===== src/rtl/debug_unit_pkg.sv =====
// Shared constants and types for the debug unit: host command bytes, FSM states, dump phases.
package debug_unit_pkg;

  localparam logic [7:0] CMD_LOAD  = 8'h4C;  // 'L'
  localparam logic [7:0] CMD_RESET = 8'h52;  // 'R'
  localparam logic [7:0] CMD_CONT  = 8'h43;  // 'C'
  localparam logic [7:0] CMD_STEP  = 8'h53;  // 'S'
  localparam logic [7:0] ACK       = 8'h06;

  localparam int unsigned BYTES_PER_WORD = 4;
  localparam int unsigned NB_BYTE        = 8;
  localparam int unsigned NB_WORD        = BYTES_PER_WORD * NB_BYTE;

  typedef enum logic [3:0] {
    IDLE,
    LOAD,
    LOAD_WR,
    RUN,
    STEP,
    DUMP_ADDR,
    DUMP_LATCH,
    DUMP_SEND,
    DONE
  } state_e;

  typedef enum logic [1:0] {
    PH_REG,
    PH_MEM,
    PH_CNT
  } dump_phase_e;

endpackage


===== src/rtl/dunit_tx_serializer.sv =====
// Sends a 32-bit word as 4 bytes, MSB first, over a valid/ready handshake; pulses o_done
// on the final byte transfer. Valid drops for one cycle after every transfer.
module dunit_tx_serializer
  import debug_unit_pkg::*;
(
  input  logic               i_clk,
  input  logic               i_reset,
  input  logic               i_load,
  input  logic [NB_WORD-1:0] i_word,
  output logic               o_valid,
  output logic [NB_BYTE-1:0] o_data,
  input  logic               i_ready,
  output logic               o_done
);

  logic [NB_WORD-1:0] shift_q, shift_d;
  logic [1:0]         cnt_q, cnt_d;
  logic               busy_q, busy_d;
  logic               gap_q, gap_d;
  logic               xfer;

  assign o_valid = busy_q & ~gap_q;
  assign o_data  = o_valid ? shift_q[NB_WORD-1 -: NB_BYTE] : '0;
  assign xfer    = o_valid & i_ready;
  assign o_done  = xfer && (cnt_q == 2'(BYTES_PER_WORD - 1));

  always_comb begin
    shift_d = shift_q;
    cnt_d   = cnt_q;
    busy_d  = busy_q;
    gap_d   = 1'b0;
    if (i_load) begin
      shift_d = i_word;
      cnt_d   = '0;
      busy_d  = 1'b1;
    end else if (xfer) begin
      shift_d = shift_q << NB_BYTE;
      cnt_d   = cnt_q + 2'd1;
      gap_d   = 1'b1;
      if (cnt_q == 2'(BYTES_PER_WORD - 1)) busy_d = 1'b0;
    end
  end

  always_ff @(posedge i_clk) begin
    if (i_reset) begin
      shift_q <= '0;
      cnt_q   <= '0;
      busy_q  <= 1'b0;
      gap_q   <= 1'b0;
    end else begin
      shift_q <= shift_d;
      cnt_q   <= cnt_d;
      busy_q  <= busy_d;
      gap_q   <= gap_d;
    end
  end

endmodule


===== src/rtl/debug_unit.sv =====
// Host-side debug controller: loads imem, runs/steps the core, dumps regs + dmem over UART.
// Optional DUNIT_CYCLE_COUNT_EN appends a 32-bit enabled-cycle counter to each dump.
module debug_unit
  import debug_unit_pkg::*;
#(
  parameter int unsigned        NB_REG     = 32,
  parameter int unsigned        NB_ADDR    = 5,
  parameter int unsigned        IMEM_WORDS = 128,
  parameter int unsigned        DMEM_WORDS = 32,
  parameter logic [NB_REG-1:0]  HALT_INST  = 32'hFFFF_FFFF
) (
  input  logic              i_clk,
  input  logic              i_reset,
  input  logic              i_rx_valid,
  input  logic [7:0]        i_rx_data,
  output logic              o_tx_valid,
  output logic [7:0]        o_tx_data,
  input  logic              i_tx_ready,
  input  logic              i_halt,
  input  logic [NB_REG-1:0] i_dunit_reg,
  input  logic [NB_REG-1:0] i_dunit_mem_data,
  output logic              o_dunit_clk_en,
  output logic              o_dunit_reset_pc,
  output logic              o_dunit_w_mem,
  output logic [NB_REG-1:0] o_dunit_addr,
  output logic [NB_REG-1:0] o_dunit_data_if
);

  localparam logic [NB_REG-1:0] REG_LAST  = NB_REG'((2 ** NB_ADDR) - 1);
  localparam logic [NB_REG-1:0] MEM_LAST  = NB_REG'(DMEM_WORDS - 1);
  localparam logic [NB_REG-1:0] IMEM_LAST = NB_REG'(IMEM_WORDS - 1);

  state_e            state_q, state_d;
  dump_phase_e       phase_q, phase_d;
  logic [NB_REG-1:0] idx_q, idx_d;
  logic [NB_REG-1:0] word_q, word_d;
  logic [1:0]        byte_cnt_q, byte_cnt_d;
  logic              ack_q, ack_d;
  logic              reset_pc_q, reset_pc_d;

  logic               clk_en;
  logic [NB_REG-1:0]  dump_addr;
  logic               ser_load;
  logic [NB_WORD-1:0] ser_word;
  logic               ser_valid;
  logic [7:0]         ser_data;
  logic               ser_done;
  logic [NB_WORD-1:0] cycle_word;

`ifdef DUNIT_CYCLE_COUNT_EN
  logic [31:0] cyc_q, cyc_d;
  logic        cyc_clr;

  assign cyc_clr = (state_q == IDLE) && i_rx_valid &&
                   ((i_rx_data == CMD_LOAD) || (i_rx_data == CMD_RESET));

  always_comb begin
    cyc_d = cyc_q;
    if (cyc_clr)     cyc_d = '0;
    else if (clk_en) cyc_d = cyc_q + 32'd1;
  end

  always_ff @(posedge i_clk) begin
    if (i_reset) cyc_q <= '0;
    else         cyc_q <= cyc_d;
  end

  assign cycle_word = NB_WORD'(cyc_q);
`else
  assign cycle_word = '0;
`endif

  // Registers are indexed by number, data memory by byte address.
  assign dump_addr = (phase_q == PH_REG) ? idx_q : (idx_q << 2);

  always_comb begin
    unique case (phase_q)
      PH_REG:  ser_word = NB_WORD'(i_dunit_reg);
      PH_MEM:  ser_word = NB_WORD'(i_dunit_mem_data);
      default: ser_word = cycle_word;
    endcase
  end

  always_comb begin
    state_d         = state_q;
    phase_d         = phase_q;
    idx_d           = idx_q;
    word_d          = word_q;
    byte_cnt_d      = byte_cnt_q;
    ack_d           = ack_q & ~i_tx_ready;
    reset_pc_d      = 1'b0;
    clk_en          = 1'b0;
    o_dunit_w_mem   = 1'b0;
    o_dunit_addr    = '0;
    o_dunit_data_if = '0;
    ser_load        = 1'b0;

    unique case (state_q)
      IDLE: begin
        if (i_rx_valid) begin
          unique case (i_rx_data)
            CMD_LOAD: begin
              state_d    = LOAD;
              idx_d      = '0;
              byte_cnt_d = '0;
            end
            CMD_RESET: begin
              reset_pc_d = 1'b1;
              ack_d      = 1'b1;
            end
            CMD_CONT: state_d = RUN;
            CMD_STEP: state_d = STEP;
            default: ;
          endcase
        end
      end
      LOAD: begin
        if (i_rx_valid) begin
          word_d     = {word_q[NB_REG-9:0], i_rx_data};
          byte_cnt_d = byte_cnt_q + 2'd1;
          if (byte_cnt_q == 2'd3) state_d = LOAD_WR;
        end
      end
      LOAD_WR: begin
        o_dunit_w_mem   = 1'b1;
        o_dunit_addr    = idx_q << 2;
        o_dunit_data_if = word_q;
        idx_d           = idx_q + 1'b1;
        byte_cnt_d      = '0;
        if ((word_q == HALT_INST) || (idx_q == IMEM_LAST)) begin
          ack_d   = 1'b1;
          state_d = IDLE;
        end else begin
          state_d = LOAD;
        end
      end
      RUN, STEP: begin
        clk_en = ~i_halt;
        if (i_halt || (state_q == STEP)) begin
          state_d = DUMP_ADDR;
          phase_d = PH_REG;
          idx_d   = '0;
        end
      end
      DUMP_ADDR: begin
        o_dunit_addr = dump_addr;
        state_d      = DUMP_LATCH;
      end
      DUMP_LATCH: begin
        o_dunit_addr = dump_addr;
        if (!ack_q) begin
          ser_load = 1'b1;
          state_d  = DUMP_SEND;
        end
      end
      DUMP_SEND: begin
        if (ser_done) begin
          idx_d   = idx_q + 1'b1;
          state_d = DUMP_ADDR;
          unique case (phase_q)
            PH_REG: begin
              if (idx_q == REG_LAST) begin
                idx_d   = '0;
                phase_d = PH_MEM;
              end
            end
            PH_MEM: begin
              if (idx_q == MEM_LAST) begin
`ifdef DUNIT_CYCLE_COUNT_EN
                idx_d   = '0;
                phase_d = PH_CNT;
`else
                state_d = DONE;
`endif
              end
            end
            default: state_d = DONE;
          endcase
        end
      end
      DONE: begin
        // First DONE cycle is the mandatory idle gap after the last data byte.
        if (ack_q) begin
          if (i_tx_ready) state_d = IDLE;
        end else begin
          ack_d = 1'b1;
        end
      end
      default: state_d = IDLE;
    endcase
  end

  always_ff @(posedge i_clk) begin
    if (i_reset) begin
      state_q    <= IDLE;
      phase_q    <= PH_REG;
      idx_q      <= '0;
      word_q     <= '0;
      byte_cnt_q <= '0;
      ack_q      <= 1'b0;
      reset_pc_q <= 1'b0;
    end else begin
      state_q    <= state_d;
      phase_q    <= phase_d;
      idx_q      <= idx_d;
      word_q     <= word_d;
      byte_cnt_q <= byte_cnt_d;
      ack_q      <= ack_d;
      reset_pc_q <= reset_pc_d;
    end
  end

  dunit_tx_serializer u_ser (
    .i_clk   (i_clk),
    .i_reset (i_reset),
    .i_load  (ser_load),
    .i_word  (ser_word),
    .o_valid (ser_valid),
    .o_data  (ser_data),
    .i_ready (i_tx_ready & ~ack_q),
    .o_done  (ser_done)
  );

  assign o_tx_valid       = ack_q | ser_valid;
  assign o_tx_data        = ack_q ? ACK : ser_data;
  assign o_dunit_clk_en   = clk_en;
  assign o_dunit_reset_pc = reset_pc_q;

endmodule


===== config.mk =====
export PLATFORM = asap7
export DESIGN_NAME = debug_unit
export DESIGN_NICKNAME = d
export VERILOG_FILES = /design/src/rtl/debug_unit_pkg.sv /design/src/rtl/dunit_tx_serializer.sv /design/src/rtl/debug_unit.sv
export SDC_FILE = /design/constraint.sdc
export NUM_CORES = 1
export LEC_CHECK = 0
export ABC_AREA = 0
export BUFFER_PORTS_ARGS = -buffer_cell BUFx2_ASAP7_75t_R
export CORE_ASPECT_RATIO = 0.5
export CORE_UTILIZATION = 57
export CORNER = BC
export DETAILED_ROUTE_END_ITERATION = 6
export PLACE_DENSITY = 0.83
export SLEW_MARGIN = 20
export SYNTH_ARGS = -nofsm -noshare
export SYNTH_HDL_FRONTEND = slang
export SYNTH_SLANG_ARGS = --single-unit
export TNS_END_PERCENT = 50

===== constraint.sdc =====
# times in ps, capacitances in fF
create_clock -name i_clk -period 290 [get_ports i_clk]
set_input_delay 14.5 -clock i_clk [delete_from_list [all_inputs] [get_ports i_clk]]
set_output_delay 14.5 -clock i_clk [all_outputs]
set_load 10 [all_outputs]

# Word-level counts from Yosys, hierarchy flattened
# Cells that the tools add are included.
[word_totals] register_bits=110 in_bits=77 out_inout_bits=76 elab_cells=126
[classes] n_addsub=3 eq_ne=30 muxes=51 bitwise=11 reduce_logical=20
[op_table] cell="$mux W32" n=10
[op_table] cell="$pmux W32 S2" n=2
[op_table] cell="$pmux W32 S4" n=1
[op_table] cell="$mux W4" n=9
[op_table] cell="$add A32 B1 Y32 const B" n=1
[op_table] cell="$eq A32 B32 Y1 const B" n=1
[op_table] cell="$eq A32 B5 Y1 const B" n=1
[op_table] cell="$eq A32 B7 Y1 const B" n=1
[op_table] cell="$eq A8 B7 Y1 const B" n=4
[op_table] cell="$pmux W4 S8" n=1
[op_table] cell="$ne A2 B2 Y1 const B" n=10
[op_table] cell="$eq A4 B3 Y1 const B" n=4
[op_table] cell="$mux W8" n=2
[op_table] cell="$mux W1" n=14
[op_table] cell="$mux W2" n=7
[op_table] cell="$pmux W4 S3" n=1
[op_table] cell="$reduce_and A5 Y1" n=2
[op_table] cell="$reduce_and A9 Y1" n=1
[op_table] cell="$eq A4 B2 Y1 const B" n=2
[op_table] cell="$pmux W4 S2" n=1
[op_table] cell="$not A1 Y1" n=6
[op_table] cell="$pmux W2 S3" n=1
[op_table] cell="$reduce_bool A2 Y1" n=3
[op_table] cell="$reduce_or A2 Y1" n=3
[op_table] cell="other kinds (20)" n=27

# Depth between registers and ports, before layout
# Gate-level depths: netlist (run 1).
[logic_depth] depth_word=6 mapped_depth=9 depth_no_buf=6

# Cells and area by module
# A second synthesis (run 1) with hierarchy kept.
[unflattened] cells_unflattened=883 area_unflattened_um2=105.763
[by_module_without_submodules] mod="debug_unit" n_inst=1 cells_per_inst=688 area_each_um2=80.569
[by_module_without_submodules] mod="dunit_tx_serializer" n_inst=1 cells_per_inst=195 area_each_um2=25.194

# Least setup slack after synthesis (run 1)
# Ideal clock, no wire load.
[synth_timing] path_kind="register to register" start="reg idx_q[3]" end="reg idx_q[25]" arrival_time_ps=234.9 required_time_ps=274.8 setup_slack_ps=39.9 stages_incl_launch_ff=9 n_path_buf=2 path_cell_list="DFFHQNx1 BUFx3 OR5x1 OR4x1 OR4x1 BUFx6f OR4x1 OAI21x1 OA211x2"
[synth_between] elab_chain_len=5
[synth_rtl] element="start, declared" line_no="debug_unit.sv:35" source="logic [NB_REG-1:0] idx_q, idx_d;"
[synth_rtl] element="start signal, assigned" line_no="debug_unit.sv:205" source="idx_q <= idx_d;"
[synth_rtl] element="$add A32 B1 Y32 or $eq A32 B5 Y1 (tied branches)" line_no="debug_unit.sv:128, debug_unit.sv:158, debug_unit.sv:162"
[synth_rtl] element="$mux W32" line_no="debug_unit.sv:162" source="if (idx_q == REG_LAST) begin"
[synth_rtl] element="$mux W32" line_no="debug_unit.sv:160" source="unique case (phase_q)"
[synth_rtl] element="$mux W32" line_no="debug_unit.sv:157" source="if (ser_done) begin"
[synth_rtl] element="$pmux W32 S4 (*)" line_no="debug_unit.sv:98" source="unique case (state_q)"
# Mark *: on every way between the ends. The rest lies on a longest branch, timed or not. The select of a mux whose other input is x is not followed.
# A chain may end at the register's enable or synchronous reset.

# Worst setup path in the final report (run 1)
[layout_timing] start="reg state_q[3]" end="out o_dunit_addr[30]"
[layout_between] elab_chain_len=3
[layout_rtl] element="start, declared" line_no="debug_unit.sv:33" source="state_e state_q, state_d;"
[layout_rtl] element="start signal, assigned" line_no="debug_unit.sv:203" source="state_q <= state_d;"
[layout_rtl] element="$eq A4 B3 Y1" line_no="debug_unit.sv:98"
[layout_rtl] element="$reduce_or A2 Y1 (no source line)"
[layout_rtl] element="$pmux W32 S2 (*)" line_no="debug_unit.sv:98"
[layout_rtl] element="end, declared" line_no="debug_unit.sv:25" source="output logic [NB_REG-1:0] o_dunit_addr,"
# Mark *: on every way between the ends. The rest lies on a longest branch, timed or not.

==> results.md, run 1 <==
Setup path:
- On the critical path, the stage with the largest delay is an instance of DFFHQNx1_ASAP7_75t_R.
- The startpoint-to-endpoint class of the critical path is reg2out.
- The nature of the critical path startpoint is a register.
- The largest single stage delay on the critical path is 42 ps.
- At the worst endpoint, the required time is 276 ps.
- In this run the critical register-to-register path is launched from state_q[0].
- Walking the worst path, the cells encountered are BUFx3 -> NAND2x1 -> OR3x1 -> OA21x2 -> BUFx6f -> OAI22x1 -> BUFx2.
- The endpoint type of the worst setup path is an output port.
- STA puts the critical path data arrival time at 263 ps.
- The depth of the worst register-to-register path is 8.
- The terminus of the critical flop-to-flop path is idx_q[24].
- The register-to-register setup slack is 24 ps.
- The highest fanout seen on the critical path is 30.
- The launching element of the worst setup path is state_q[3].

Global route:
- The number of global-route vias before repair is 7612.
- Entering global routing, the biggest net connects 48 pins.
- After global routing the overflow that remains totals 0.
- The first-pass GRT wire length is 3540 µm.
- The aggregate global-route resource usage is 11.3%.

Yosys:
- The sequential-to-total area share from yosys stat is 31.8%.
- For this run, the number of Yosys warnings is 1.
- The distinct cell type count of the synthesized netlist is 33.
- The synthesized cell area is 100 µm².
- Averaged over all synthesized cells, the footprint is 0.119 µm².
- The dominant cell type by area after synthesis is DFFHQNx1_ASAP7_75t_R.
- The synthesized instance count is 837.
- The number of nets handed over by synthesis was 914.
- By area the synthesized netlist is led by DFFHQNx1_ASAP7_75t_R (32%), OA211x2_ASAP7_75t_R (7.5%), NAND2x1_ASAP7_75t_R (7.1%).
- The synthesis-stage register bit count is 109.
- In this run the biggest area consumer among cell types represents 31.8% of the synthesized area.

Layout:
- Registers take 31.8 µm².
- Of the cells placed in the final design, the portion with a size suffix greater than 1 is 42.8%.
- The total inserted antenna cells is 0.
- The area growth from synthesis to layout is 16.0%.
- The most common cell after layout, fill and taps aside is BUFx2_ASAP7_75t_R.
- The final core area utilization is 67.6%.
- The post-layout instance area is 116 µm².
- The net total in the final layout is 1078.
- In the layout the commonest cells are BUFx2_ASAP7_75t_R (198), DFFHQNx1_ASAP7_75t_R (107), NAND2x1_ASAP7_75t_R (81).
- In the final layout, the multi-input gates occupy 58.5 µm².
- The number of filler instances in the final layout is 869.

Power:
- The total design power is 2.06 mW.
- The maximum ir drop on the vdd rail is 0.00806 V.
- The total power per unit cell area is 17700 mW/mm².
- Summed over all cells, the static leakage comes to 77.3 nW.

Flow run:
- The number of maximum-capacitance violations is 0.

Clocking:
- The buffer type at the clock tree root is BUFx4_ASAP7_75t_R.
- The number of levels the H-tree was split into is 3.
- The CTS tree is built.
- The worst-skew pair later-pin latency is 52 ps.
- In this run the deepest clock path goes through 2 buffers.
- The total number of clock tree sinks is 109.
- In this run, CTS created clock tree buffers numbering 9.
- The clock-pin slew on the worst setup and hold paths is 24 ps.

STA:
- The highest attainable clock frequency is 3610 MHz.
- The portion of the clock cycle consumed by the worst path in the final layout is 95.6%.
- The max-slew headroom at the worst pin is 62.2%.
- The worst-case clock skew is 5.64 ps.
- After routing, the total negative slack on setup checks comes to 0 ps.
- The count of pins over their slew limit is 0.
- The post-layout minimum cycle time is 277 ps.
- The measured slew at the worst slew-check pin is 121 ps.
- Setup repair after global routing left no endpoint under its margin.
- The hold violation count in the final report came to 0.
- Setup violations remaining at the end of the flow were counted as 0.

Routing:
- The number of DRC markers in iteration 0 is 220.
- For this block, wires on M2 add up to 806 µm.
- The sum of M3 wire segment lengths after detailed routing is 1100 µm.
- The sum of M4 wire segment lengths after detailed routing is 223 µm.
- The number of detailed-route iterations in the first pass is 4.
- The final layout contains routed wiring with a total length of 2210 µm.
- The antenna violation net count after detailed routing is 0.
- The routed layout has 8302 vias.
- In the routed design, unresolved DRC markers number 0.
- The wire length per cell is 2.06 µm.
- The per-cell via count in the routed design is 7.73.

Floorplan:
- The total area inside the core boundary comes to 172 µm².
- The die span in x is 20.7 µm.
- Once the floorplan was initialized, standard cells occupied 58.3% of the core.
- In this run the core area contains 34 standard-cell rows.
- The full die area is 236 µm².
- The die is 11.4 µm tall.
- The number of top-level design ports is 153.

Outcome:
- The run finished with clean final reports.

Place:
- The wire-length estimate of the detail-placed layout is 1580 µm.
- After detailed placement, the total cell area comes to 110 µm².
- The placer's final routability congestion estimate is 0.542.
- Input and output buffers added on the ports amount to 152.

Worst hold path:
- In this run the worst hold path is classified as in2reg.
- The origin of the worst min-delay path is i_dunit_mem_data[10].
- The worst hold path terminates at u_ser.shift_q[10].
- Counting instances, the worst hold path has a depth of 4.
==> worst max path at each step <==
stage | to | slack (ps)
2_1_floorplan | idx_q[25] | 40
3_3_place_gp | idx_q[28] | 36
3_5_place_dp | idx_q[28] | 32
4_1_cts | o_dunit_addr[8] | 16
5_1_grt | o_dunit_addr[26] | 7
6_report | o_dunit_addr[30] | 13
==> synthesized netlist by cell type, drive strengths merged <==
cell type,n
NAND2,81
AOI211,3
AND2,65
NOR3,2
OAI21,13
OA21,18
AO32,1
XNOR2,2
NOR2,63
AO31,1
OA22,7
OR3,40
DFFHQN,109
AOI221,5
AOI22,1
NAND3,2
OA33,3
AND4,12
BUF,89
OR2,10
OA211,64
INV,68
AO221,5
AND5,8
AOI21,11
AND3,23
OAI22,37
OR4,21
AO21,64
OR5,9
==> per-layer routing <==
layer,track usage (%),vias up,part of all wire (%)
M4,2.71,111,10
M3,23.9,581,49
M5,2.57,0,4.0
M6,0,0,0
M7,0,-,0
M2,25.7,4364,36
M1,-,3246,-
==> cells by family after synthesis <==
group	synth area share, %
simple gates	30.8
compound gates	27.3
xor+xnor	0.321
flops	31.8
buf+inv	9.70
==> registers in the layout, summed over array words and instances (netlist names) <==
signal            cells
ack_q                 1
byte_cnt_q            2
idx_q                32
o_dunit_reset_pc      1
phase_q               1
state_q               4
u_ser.busy_q          1
u_ser.cnt_q           2
u_ser.gap_q           1
u_ser.shift_q        32
word_q               32
==> final cells by class <==
class                   count  area share [%]
multi-input cells         571            50.4
flip-flops and latches    109            27.4
repair buffers            242            16.0
inverters                  68            2.57
well taps                  68            1.71
clock buffers              13            1.43
clock inverters             3           0.428
==> critical path: cells and delay by family (launching register included) <==
kind | cells | cell delay (ps)
buffers and inverters | 3 | 69
flip-flops | 1 | 42
AND/OR/NAND/NOR | 2 | 42
AO/OA/AOI/OAI | 2 | 37
==> through the flow <==
| stage | hold WS [ps] | cells | setup WS, ps |
|---|---|---|---|
| after CTS | 0.0124 | 1069 | 15.6 |
| after global routing | 0.120 | 1074 | 7.37 |
| after floorplan | 23.6 | 837 | 39.9 |
| after detailed placement | 39.3 | 1010 | 31.8 |
| after global placement | 39.1 | 1010 | 36.3 |
| final | 0.298 | 1074 | 12.8 |
==> power breakdown <==
part	total (mW)	internal [mW]	switching, mW
combinational	0.978	0.377	0.601
clock	0.349	0.150	0.200
sequential	0.730	0.672	0.0581
==> timing repair <==
item | in CTS | in global routing
endpoints found under the setup margin | 28 | 0
hold buffers | 40 | 5
setup buffers | 3 | 0
resized for setup | 2 | 0
hold endpoints to repair | 30 | 5
Power figures use the tool's default switching activity.
==> run 2, diff against run 1 <==
Settings changed: CORE_ASPECT_RATIO 0.5 to 1.75.
==> run 2 against run 1 <==
  * The run now ends with hold timing unresolved
  * Power increased by 2.5%
  * Critical path depth shrank 1
  * First-iteration DRC count rose by 18%
  * Sequential share of layout area is 0.63 points lower
  * Final cell count is 6.8% higher
  * Sequential cell count stayed put
  * Non-clock buffer count is 14 higher
  * Routed wire length unchanged
  * Global-route usage is 0.23 points lower
  * Setup slack improved by 0.91 ps
  * Clock skew is 0.61 ps lower
  * Largest cell class unchanged
==> results.md, run 2 (synthesized netlist as in run 1, its figures left out) <==
Outcome:
- The flow ran to the end, but the final reports show violations.
- The checks that failed: hold timing.

Global route:
- The largest net degree at the start of global routing is 42 (-13%).
- The first-pass GRT wire length is 3510 µm (-0.85%).
- The number of global-route vias before repair is 7689 (+1.0%).
- The total congestion overflow after global routing is 0 (unchanged).
- The aggregate global-route resource usage is 11.1% (-0.23 points).

Worst hold path:
- For hold timing, the worst endpoint is u_ser.shift_q[7].
- The type of the tightest min-delay check is in2reg.
- The origin of the worst min-delay path is i_dunit_mem_data[7].
- The count of cells along the worst hold path is 4 (unchanged).

STA:
- The max-slew headroom at the worst pin was 52.6% (-9.6 points).
- The worst-case clock skew was 5.03 ps (-0.610 ps).
- The hold violation count in the final report is 1 (+1).
- The post-layout minimum cycle time is 276 ps (-0.908 ps).
- The final total negative setup slack was 0 ps (unchanged).
- The highest attainable clock frequency is 3620 MHz (+0.33%).
- The total of endpoints with negative setup slack in the final report is 0 (unchanged).
- The portion of the clock cycle consumed by the worst path in the final layout is 95.3% (-0.31 points).
- The worst hold slack across all endpoints came to -0.153 ps (-0.451 ps).
- Setup repair after global routing left no endpoint under its margin.
- The count of pins over their slew limit is 0 (unchanged).
- The measured slew at the worst slew-check pin is 152 ps (+30.6 ps).

Setup path:
- The source of the worst register-to-register timing path is state_q[1].
- The most critical setup path has its startpoint at state_q[0].
- The worst setup path is launched from a register.
- The terminus of the critical flop-to-flop path is idx_q[13].
- The worst setup path is captured at an output port.
- The highest fanout seen on the critical path came to 32 (+6.7%).
- The register-to-register setup slack is 22 ps (-2 ps).
- The depth of the worst register-to-register path was 8 (unchanged).
- The startpoint-to-endpoint class of the critical path is reg2out.
- The data required time of the critical path is 276 ps (about the same).
- The arrival time at the worst endpoint came to 262 ps (about the same).

Layout:
- The net total in the final layout is 1092 (+1.3%).
- The largest registers in the layout are idx_q x32, u_ser.shift_q x32, word_q x32.
- The combined area of the multi-input logic cells was 58.5 µm² (unchanged).
- The final core area utilization came to 69.1% (+1.6 points).
- The total inserted antenna cells came to 0 (unchanged).
- The flip-flop and latch area came to 31.8 µm² (about the same).
- The number of filler instances in the final layout was 921 (+6.0%).
- The layout cell share with drive strength beyond 1 is 43.7% (+0.83 points).
- The library cells used most frequently in the layout, excluding fill and tap cells, are BUFx2_ASAP7_75t_R (203), DFFHQNx1_ASAP7_75t_R (106), NAND2x1_ASAP7_75t_R (81).
- The area added between synthesis and finish is 18.8%.
- The library cell used most frequently in the layout, excluding fill and tap cells, is BUFx2_ASAP7_75t_R.

Power:
- The internal power contribution was 1.22 mW (+2.0%).
- The maximum ir drop on the vdd rail came to 0.00767 V (-4.8%).
- The combinational fraction of design power is 48.4% (+0.9 points).
- The relative contribution of the clock network to total power came to 16.7% (-0.3 points).
- The switching power as a share of total power was 42.0% (+0.30 points).
- The power dissipated by switching net loads is 886 µW (+3.2%).
- The standby leakage power is 78.8 nW (+1.9%).
- The total power per unit cell area is 17800 mW/mm² (+0.11%).
- The sequential share of power is 34.9% (-0.6 points).

Routing:
- The sum of M4 wire segment lengths after detailed routing is 173 µm (-22%).
- The wire length reported by the detailed router is 2210 µm (unchanged).
- The number of DRC markers in iteration 0 is 260 (+18%).
- The wire length per cell is 1.93 µm (-6.4%).
- The per-cell via count in the routed design is 7.15 (-7.5%).
- The DRC violation count after routing is 0 (unchanged).
- The antenna violation net count after detailed routing is 0 (unchanged).
- The routed length on M2 was 711 µm (-12%).
- The number of detailed-route iterations in the first pass was 4 (unchanged).
- The total via count after detailed routing is 8201 (-1.2%).
- The sum of M3 wire segment lengths after detailed routing is 1230 µm (+12%).

Floorplan:
- The number of top-level design ports is 153 (unchanged).
- The die extent in y was 19.5 µm (+72%).
- The full die area is 234 µm² (-0.48%).
- The core area is 172 µm² (+0.10%).
- The initial core utilization was 58.2% (-0.059 points).
- The number of placement rows came to 64 (+88%).
- The die span in x is 12.0 µm (-42%).

Clocking:
- The CTS tree is built.
- The number of levels the H-tree was split into came to 3 (unchanged).
- The clock-pin slew on the worst setup and hold paths is 26 ps (about the same).
- The number of buffers created by CTS came to 9 (unchanged).
- The worst-skew pair later-pin latency was 52 ps (about the same).
- The number of buffers on the longest clock path is 2 (unchanged).
- The cell sitting at the root of the clock tree is a BUFx4_ASAP7_75t_R.
- The total number of clock tree sinks is 109 (unchanged).

Place:
- The placed wire-length estimate is 1590 µm (+0.82%).
- The placer's final routability congestion estimate is 0.572 (+5.7%).
- The count of port buffers added during placement is 152 (unchanged).

Flow run:
- The number of maximum-capacitance violations is 0 (unchanged).
-- run 2: worst max-delay path by stage --
stage	endpoint
after floorplan	idx_q[25]
after global placement	idx_q[28]
after detailed placement	idx_q[7]
after CTS	o_dunit_addr[3]
after global routing	o_dunit_addr[11]
final	o_dunit_addr[24]
-- run 2: area by class of cell --
| type | instances | share of cell area, % |
|---|---|---|
| Clock inverter | 5 | 0.503 |
| Clock buffer | 10 | 1.14 |
| Sequential cell | 109 | 26.8 |
| Tap cell | 128 | 3.14 |
| Multi-Input combinational cell | 571 | 49.3 |
| Timing Repair Buffer | 256 | 16.6 |
| Inverter | 68 | 2.51 |
-- run 2: timing repair --
item / 4_1_cts / 5_1_grt
gates resized for setup: 2 / 3
hold endpoints to repair: 38 / 1
setup buffers: 3 / 7
setup endpoints to repair: 33 / 34
hold buffers: 50 / 1
-- run 2: stage by stage --
step	std cells	area, µm²	hold WS [ps]	power (mW)	setup slack, ps
2_1_floorplan	837	100	23.6	1.60	39.9
3_3_place_gp	1071	112	38.4	1.71	34.2
3_5_place_dp	1071	112	38.9	1.71	33.5
4_1_cts	1139	118	0.373	2.07	1.52
5_1_grt	1147	119	0.0771	2.16	6.68
6_report	1147	119	-0.153	2.11	13.7
-- run 2: metal layers --
layer	share of wire, %	global-route usage (%)
M2	32	22.2
M6	0	0
M7	0	0
M3	56	25.3
M4	7.8	2.19
M5	4.4	3.70
-- run 2: critical path, cell delays in order, from the launching register on --
cell and delay (ps):
DFFHQNx2_ASAP7_75t_R 52, XNOR2x2_ASAP7_75t_R 28, OR3x1_ASAP7_75t_R 25, OR2x2_ASAP7_75t_R 20
BUFx6f_ASAP7_75t_R 23, OAI22x1_ASAP7_75t_R 18, BUFx2_ASAP7_75t_R 30
-- run 2: power groups by stage --
stage | combinational [mW] | sequential [mW] | clock, mW
after floorplan | 0.851 | 0.744 | 0
after global placement | 0.936 | 0.770 | 0
after detailed placement | 0.941 | 0.771 | 0
after CTS | 0.985 | 0.734 | 0.354
after global routing | 1.05 | 0.740 | 0.369
final | 1.02 | 0.736 | 0.353
==> run 3, diff against run 2 <==
Settings changed: ABC_AREA 0 to 1, PLACE_DENSITY 0.83 to 0.82.
==> run 3 against run 2 <==
  * The run now ends clean
  * Synthesized cell count up 21%
  * Critical path depth unchanged
  * Hold slack better by 2.0 ps
  * Combinational power up 21%
  * Register-to-register slack better by 2 ps
  * Die area up 13%
  * Routed wire length up 15%
  * Global-route usage up 0.54 points
  * Largest cell class unchanged
  * Area after synthesis up 15%
  * Setup slack worse by 3.1 ps
  * Clock skew up 0.70 ps
==> results.md, run 3 <==
Outcome:
- The flow ran to the end, and the final reports show no timing, DRC or antenna violations.

Global route:
- The first-pass GRT wire length was 4090 µm (+16%).
- The aggregate global-route resource usage is 11.7% (+0.54 points).
- The largest net degree at the start of global routing is 46 (+9.5%).
- The number of global-route vias before repair was 8994 (+17%).
- The total congestion overflow after global routing is 0 (unchanged).

Yosys:
- The share of synthesized flip-flops with an asynchronous set or reset was 0% (unchanged).
- The average cell area after synthesis is 0.113 µm² (-5.2%).
- The fraction of synthesized cell area in xor and xnor cells is 2.38% (+2.1 points).
- The area share of the largest cell type after synthesis is 27.7% (-4.1 points).
- The sequential-to-total area share from yosys stat is 27.7% (-4.1 points).
- The total of warnings raised by yosys is 1 (unchanged).
- In the synthesized netlist, the cells that appear most often are INVx1_ASAP7_75t_R (115), NOR2x1_ASAP7_75t_R (115), DFFHQNx1_ASAP7_75t_R (109), NAND2x1_ASAP7_75t_R (106), AO21x1_ASAP7_75t_R (99).
- The combinational family with the most area after synthesis is simple AND/OR/NAND/NOR gates.
- The post-synthesis net count was 1089 (+19%).
- The synthesis-stage register bit count was 109 (unchanged).
- In the synthesized netlist the dominant register cell turns out to be DFFHQNx1_ASAP7_75t_R.
- By area the synthesized netlist is led by DFFHQNx1_ASAP7_75t_R (28%), NOR2x1_ASAP7_75t_R (8.8%), NAND2x1_ASAP7_75t_R (8.1%).
- The dominant cell type by area after synthesis is DFFHQNx1_ASAP7_75t_R.
- The share of the synthesized area in compound gates (AO/OA/AOI/OAI) came to 26.3% (-1.0 points).
- The post-synthesis share of cell area spent on and, or, nand and nor gates is 33.7% (+2.9 points).
- The distinct cell type count of the synthesized netlist is 32 (-3.0%).
- The synthesized cell area is 115 µm² (+15%).
- The adder and majority cell fraction of the synthesized area is 0% (unchanged).
- The synthesized instance count came to 1012 (+21%).

STA:
- The final total negative setup slack came to 0 ps (unchanged).
- The measured slew at the worst slew-check pin is 114 ps (-37.6 ps).
- The count of pins over their slew limit is 0 (unchanged).
- Setup repair after global routing left no endpoint under its margin.
- The total of endpoints with negative setup slack in the final report was 0 (unchanged).
- The worst-case clock skew is 5.72 ps (+0.695 ps).
- The post-layout minimum cycle time was 279 ps (+3.12 ps).
- The hold violation count in the final report is 0 (-1).
- The highest attainable clock frequency was 3580 MHz (-1.1%).
- The portion of the clock cycle consumed by the worst path in the final layout is 96.3% (+1.1 points).
- The setup slack after layout came to 10.6 ps (-3.12 ps).
- The max-slew headroom at the worst pin is 64.3% (+12 points).

Layout:
- The total inserted antenna cells is 0 (unchanged).
- The largest registers in the layout are idx_q x32, u_ser.shift_q x32, word_q x32.
- The net total in the final layout was 1274 (+17%).
- The library cells used most frequently in the layout, excluding fill and tap cells, are BUFx2_ASAP7_75t_R (218), NOR2x1_ASAP7_75t_R (115), INVx1_ASAP7_75t_R (115).
- The final standard cell count with taps included and fillers excluded came to 1340 (+17%).
- The most common cell after layout, fill and taps aside is BUFx2_ASAP7_75t_R.
- From synthesis to final layout, the design area changed by 16.9%.
- The layout cell share with drive strength beyond 1 came to 38.0% (-5.7 points).

Setup path:
- The slowest cell on the critical path is DFFHQNx1_ASAP7_75t_R.
- The nature of the critical path startpoint is a register.
- STA classifies the critical path endpoint as an output port.
- The data required time of the critical path is 276 ps (about the same).
- The largest stage delay on the critical path is 53 ps (about the same).
- The highest fanout seen on the critical path was 34 (+6.3%).
- The arrival time at the worst endpoint is 265 ps (+3 ps).
- Walking the worst path, the cells encountered are INVx1 -> NOR2x1 -> AND3x1 -> BUFx3 -> AO32x1 -> BUFx2.
- The critical path in this run is classified as reg2out.

Clocking:
- The count of cells resized by post-cts repair is 0 (-2).
- Clock tree synthesis selected as its root buffer the cell BUFx4_ASAP7_75t_R.
- The number of buffers created by CTS came to 9 (unchanged).
- TritonCTS built the clock tree.
- The worst-skew pair later-pin latency is 53 ps (about the same).
- The clock-pin slew on the worst setup and hold paths is 26 ps (about the same).
- The number of buffers on the longest clock path is 2 (unchanged).
- The total number of clock tree sinks is 109 (unchanged).
- The number of levels the H-tree was split into is 3 (unchanged).

Routing:
- The number of detailed-route iterations in the first pass is 4 (unchanged).
- The number of DRC markers in iteration 0 is 157 (-40%).
- The DRC violation count after routing came to 0 (unchanged).
- The per-cell via count in the routed design is 6.87 (-3.9%).
- The wire length per cell came to 1.89 µm (-2.0%).
- The wire length reported by the detailed router was 2540 µm (+15%).
- The antenna violation net count after detailed routing is 0 (unchanged).
- The total via count after detailed routing is 9204 (+12%).

Worst hold path:
- The type of the tightest min-delay check is in2reg.

Floorplan:
- The die span in x is 12.7 µm (+5.9%).
- The full die area is 264 µm² (+13%).
- The number of placement rows was 69 (+7.8%).
- The initial core utilization came to 57.5% (-0.67 points).
- The die extent in y came to 20.8 µm (+6.4%).
- The core area is 199 µm² (+16%).
- The number of top-level design ports is 153 (unchanged).

Place:
- The placer's final routability congestion estimate is 0.564 (-1.5%).
- The number of cells after detailed placement is 1259 (+18%).
- The count of port buffers added during placement was 152 (unchanged).
- The pre-CTS setup slack came to 24.1 ps (-9.36 ps).
- The placed wire-length estimate is 1910 µm (+20%).

Power:
- The maximum ir drop on the vdd rail was 0.00954 V (+24%).
- The total power per unit cell area is 17600 mW/mm² (-0.72%).
- The standby leakage power was 89.5 nW (+14%).

Flow run:
- The number of maximum-capacitance violations is 0 (unchanged).
## run 3: cell types whose count changed after synthesis, sizes merged, moves of 24 or more
cell	delta
NOR2	+69
OA211	-39
OAI22	-36
AND2	-24
NAND2	+34
INV	+55
AO21	+35
AND3	+37
OR3	-39
OA21	+51
AOI21	+27
AO32	+29
## run 3: layout make-up
| class | count | area, µm² |
|---|---|---|
| Multi-Input combinational cell | 708 | 71.5 |
| Fill cell | 1118 | 65.2 |
| Sequential cell | 109 | 31.8 |
| Timing Repair Buffer | 246 | 18.5 |
| Inverter | 123 | 5.58 |
| Tap cell | 138 | 4.02 |
| Clock buffer | 12 | 1.87 |
| Clock inverter | 4 | 0.714 |
## run 3: worst max-delay path: cells and delay by family (launching register included)
family	cells	cell delay [ps]
simple gates	2	40
compound gates	1	33
buf+inv	3	80
flops	1	53
## run 3: worst paths after layout
kind / start / endpoint / slack, ps / cells after the start
max: state_q[3] / o_dunit_addr[31] / 11 / 6
min: i_rx_data[5] / word_q[5] / 2 / 4
max reg2reg: state_q[3] / u_ser.shift_q[2] / 25 / 9
min reg2reg: word_q[25] / word_q[25] / 40 / 1
## run 3: where the power goes
part           switching, mW  total [mW]  internal [mW]
clock network          0.215       0.401          0.186
logic                  0.820        1.23          0.406
registers             0.0574       0.736          0.679
total                   1.09        2.36           1.27
## run 3: metrics by stage
| step | power, mW | hold WS, ps | area, µm² | util, % |
|---|---|---|---|---|
| floorplan | 1.84 | 20.1 | 115 | - |
| detailed placement | 1.96 | 33.2 | 127 | 63.6 |
| finish | 2.36 | 1.86 | 134 | 67.3 |
| CTS | 2.36 | 0.166 | 134 | 67.3 |
| global placement | 1.95 | 33.1 | 127 | 63.6 |
| global route | 2.43 | 0.195 | 134 | 67.3 |
## run 3: kinds of logic after synthesis
| kind of cell | Yosys count |
|---|---|
| simple gates | 401 |
| buf+inv | 195 |
| xor+xnor | 17 |
| compound gates | 290 |
| flops | 109 |
## run 3: repair_timing
action	CTS	global route
hold buffers	65	0
setup buffers	0	0
endpoints found under the hold margin	35	0
## run 3: routing by layer
metal	vias up	wire length (µm)	global-route usage, %
M7	-	0	0
M6	0	0	0
M4	123	163	1.78
M1	3724	-	-
M5	0	107	3.49
M2	4848	795	21.9
M3	509	1470	28.3
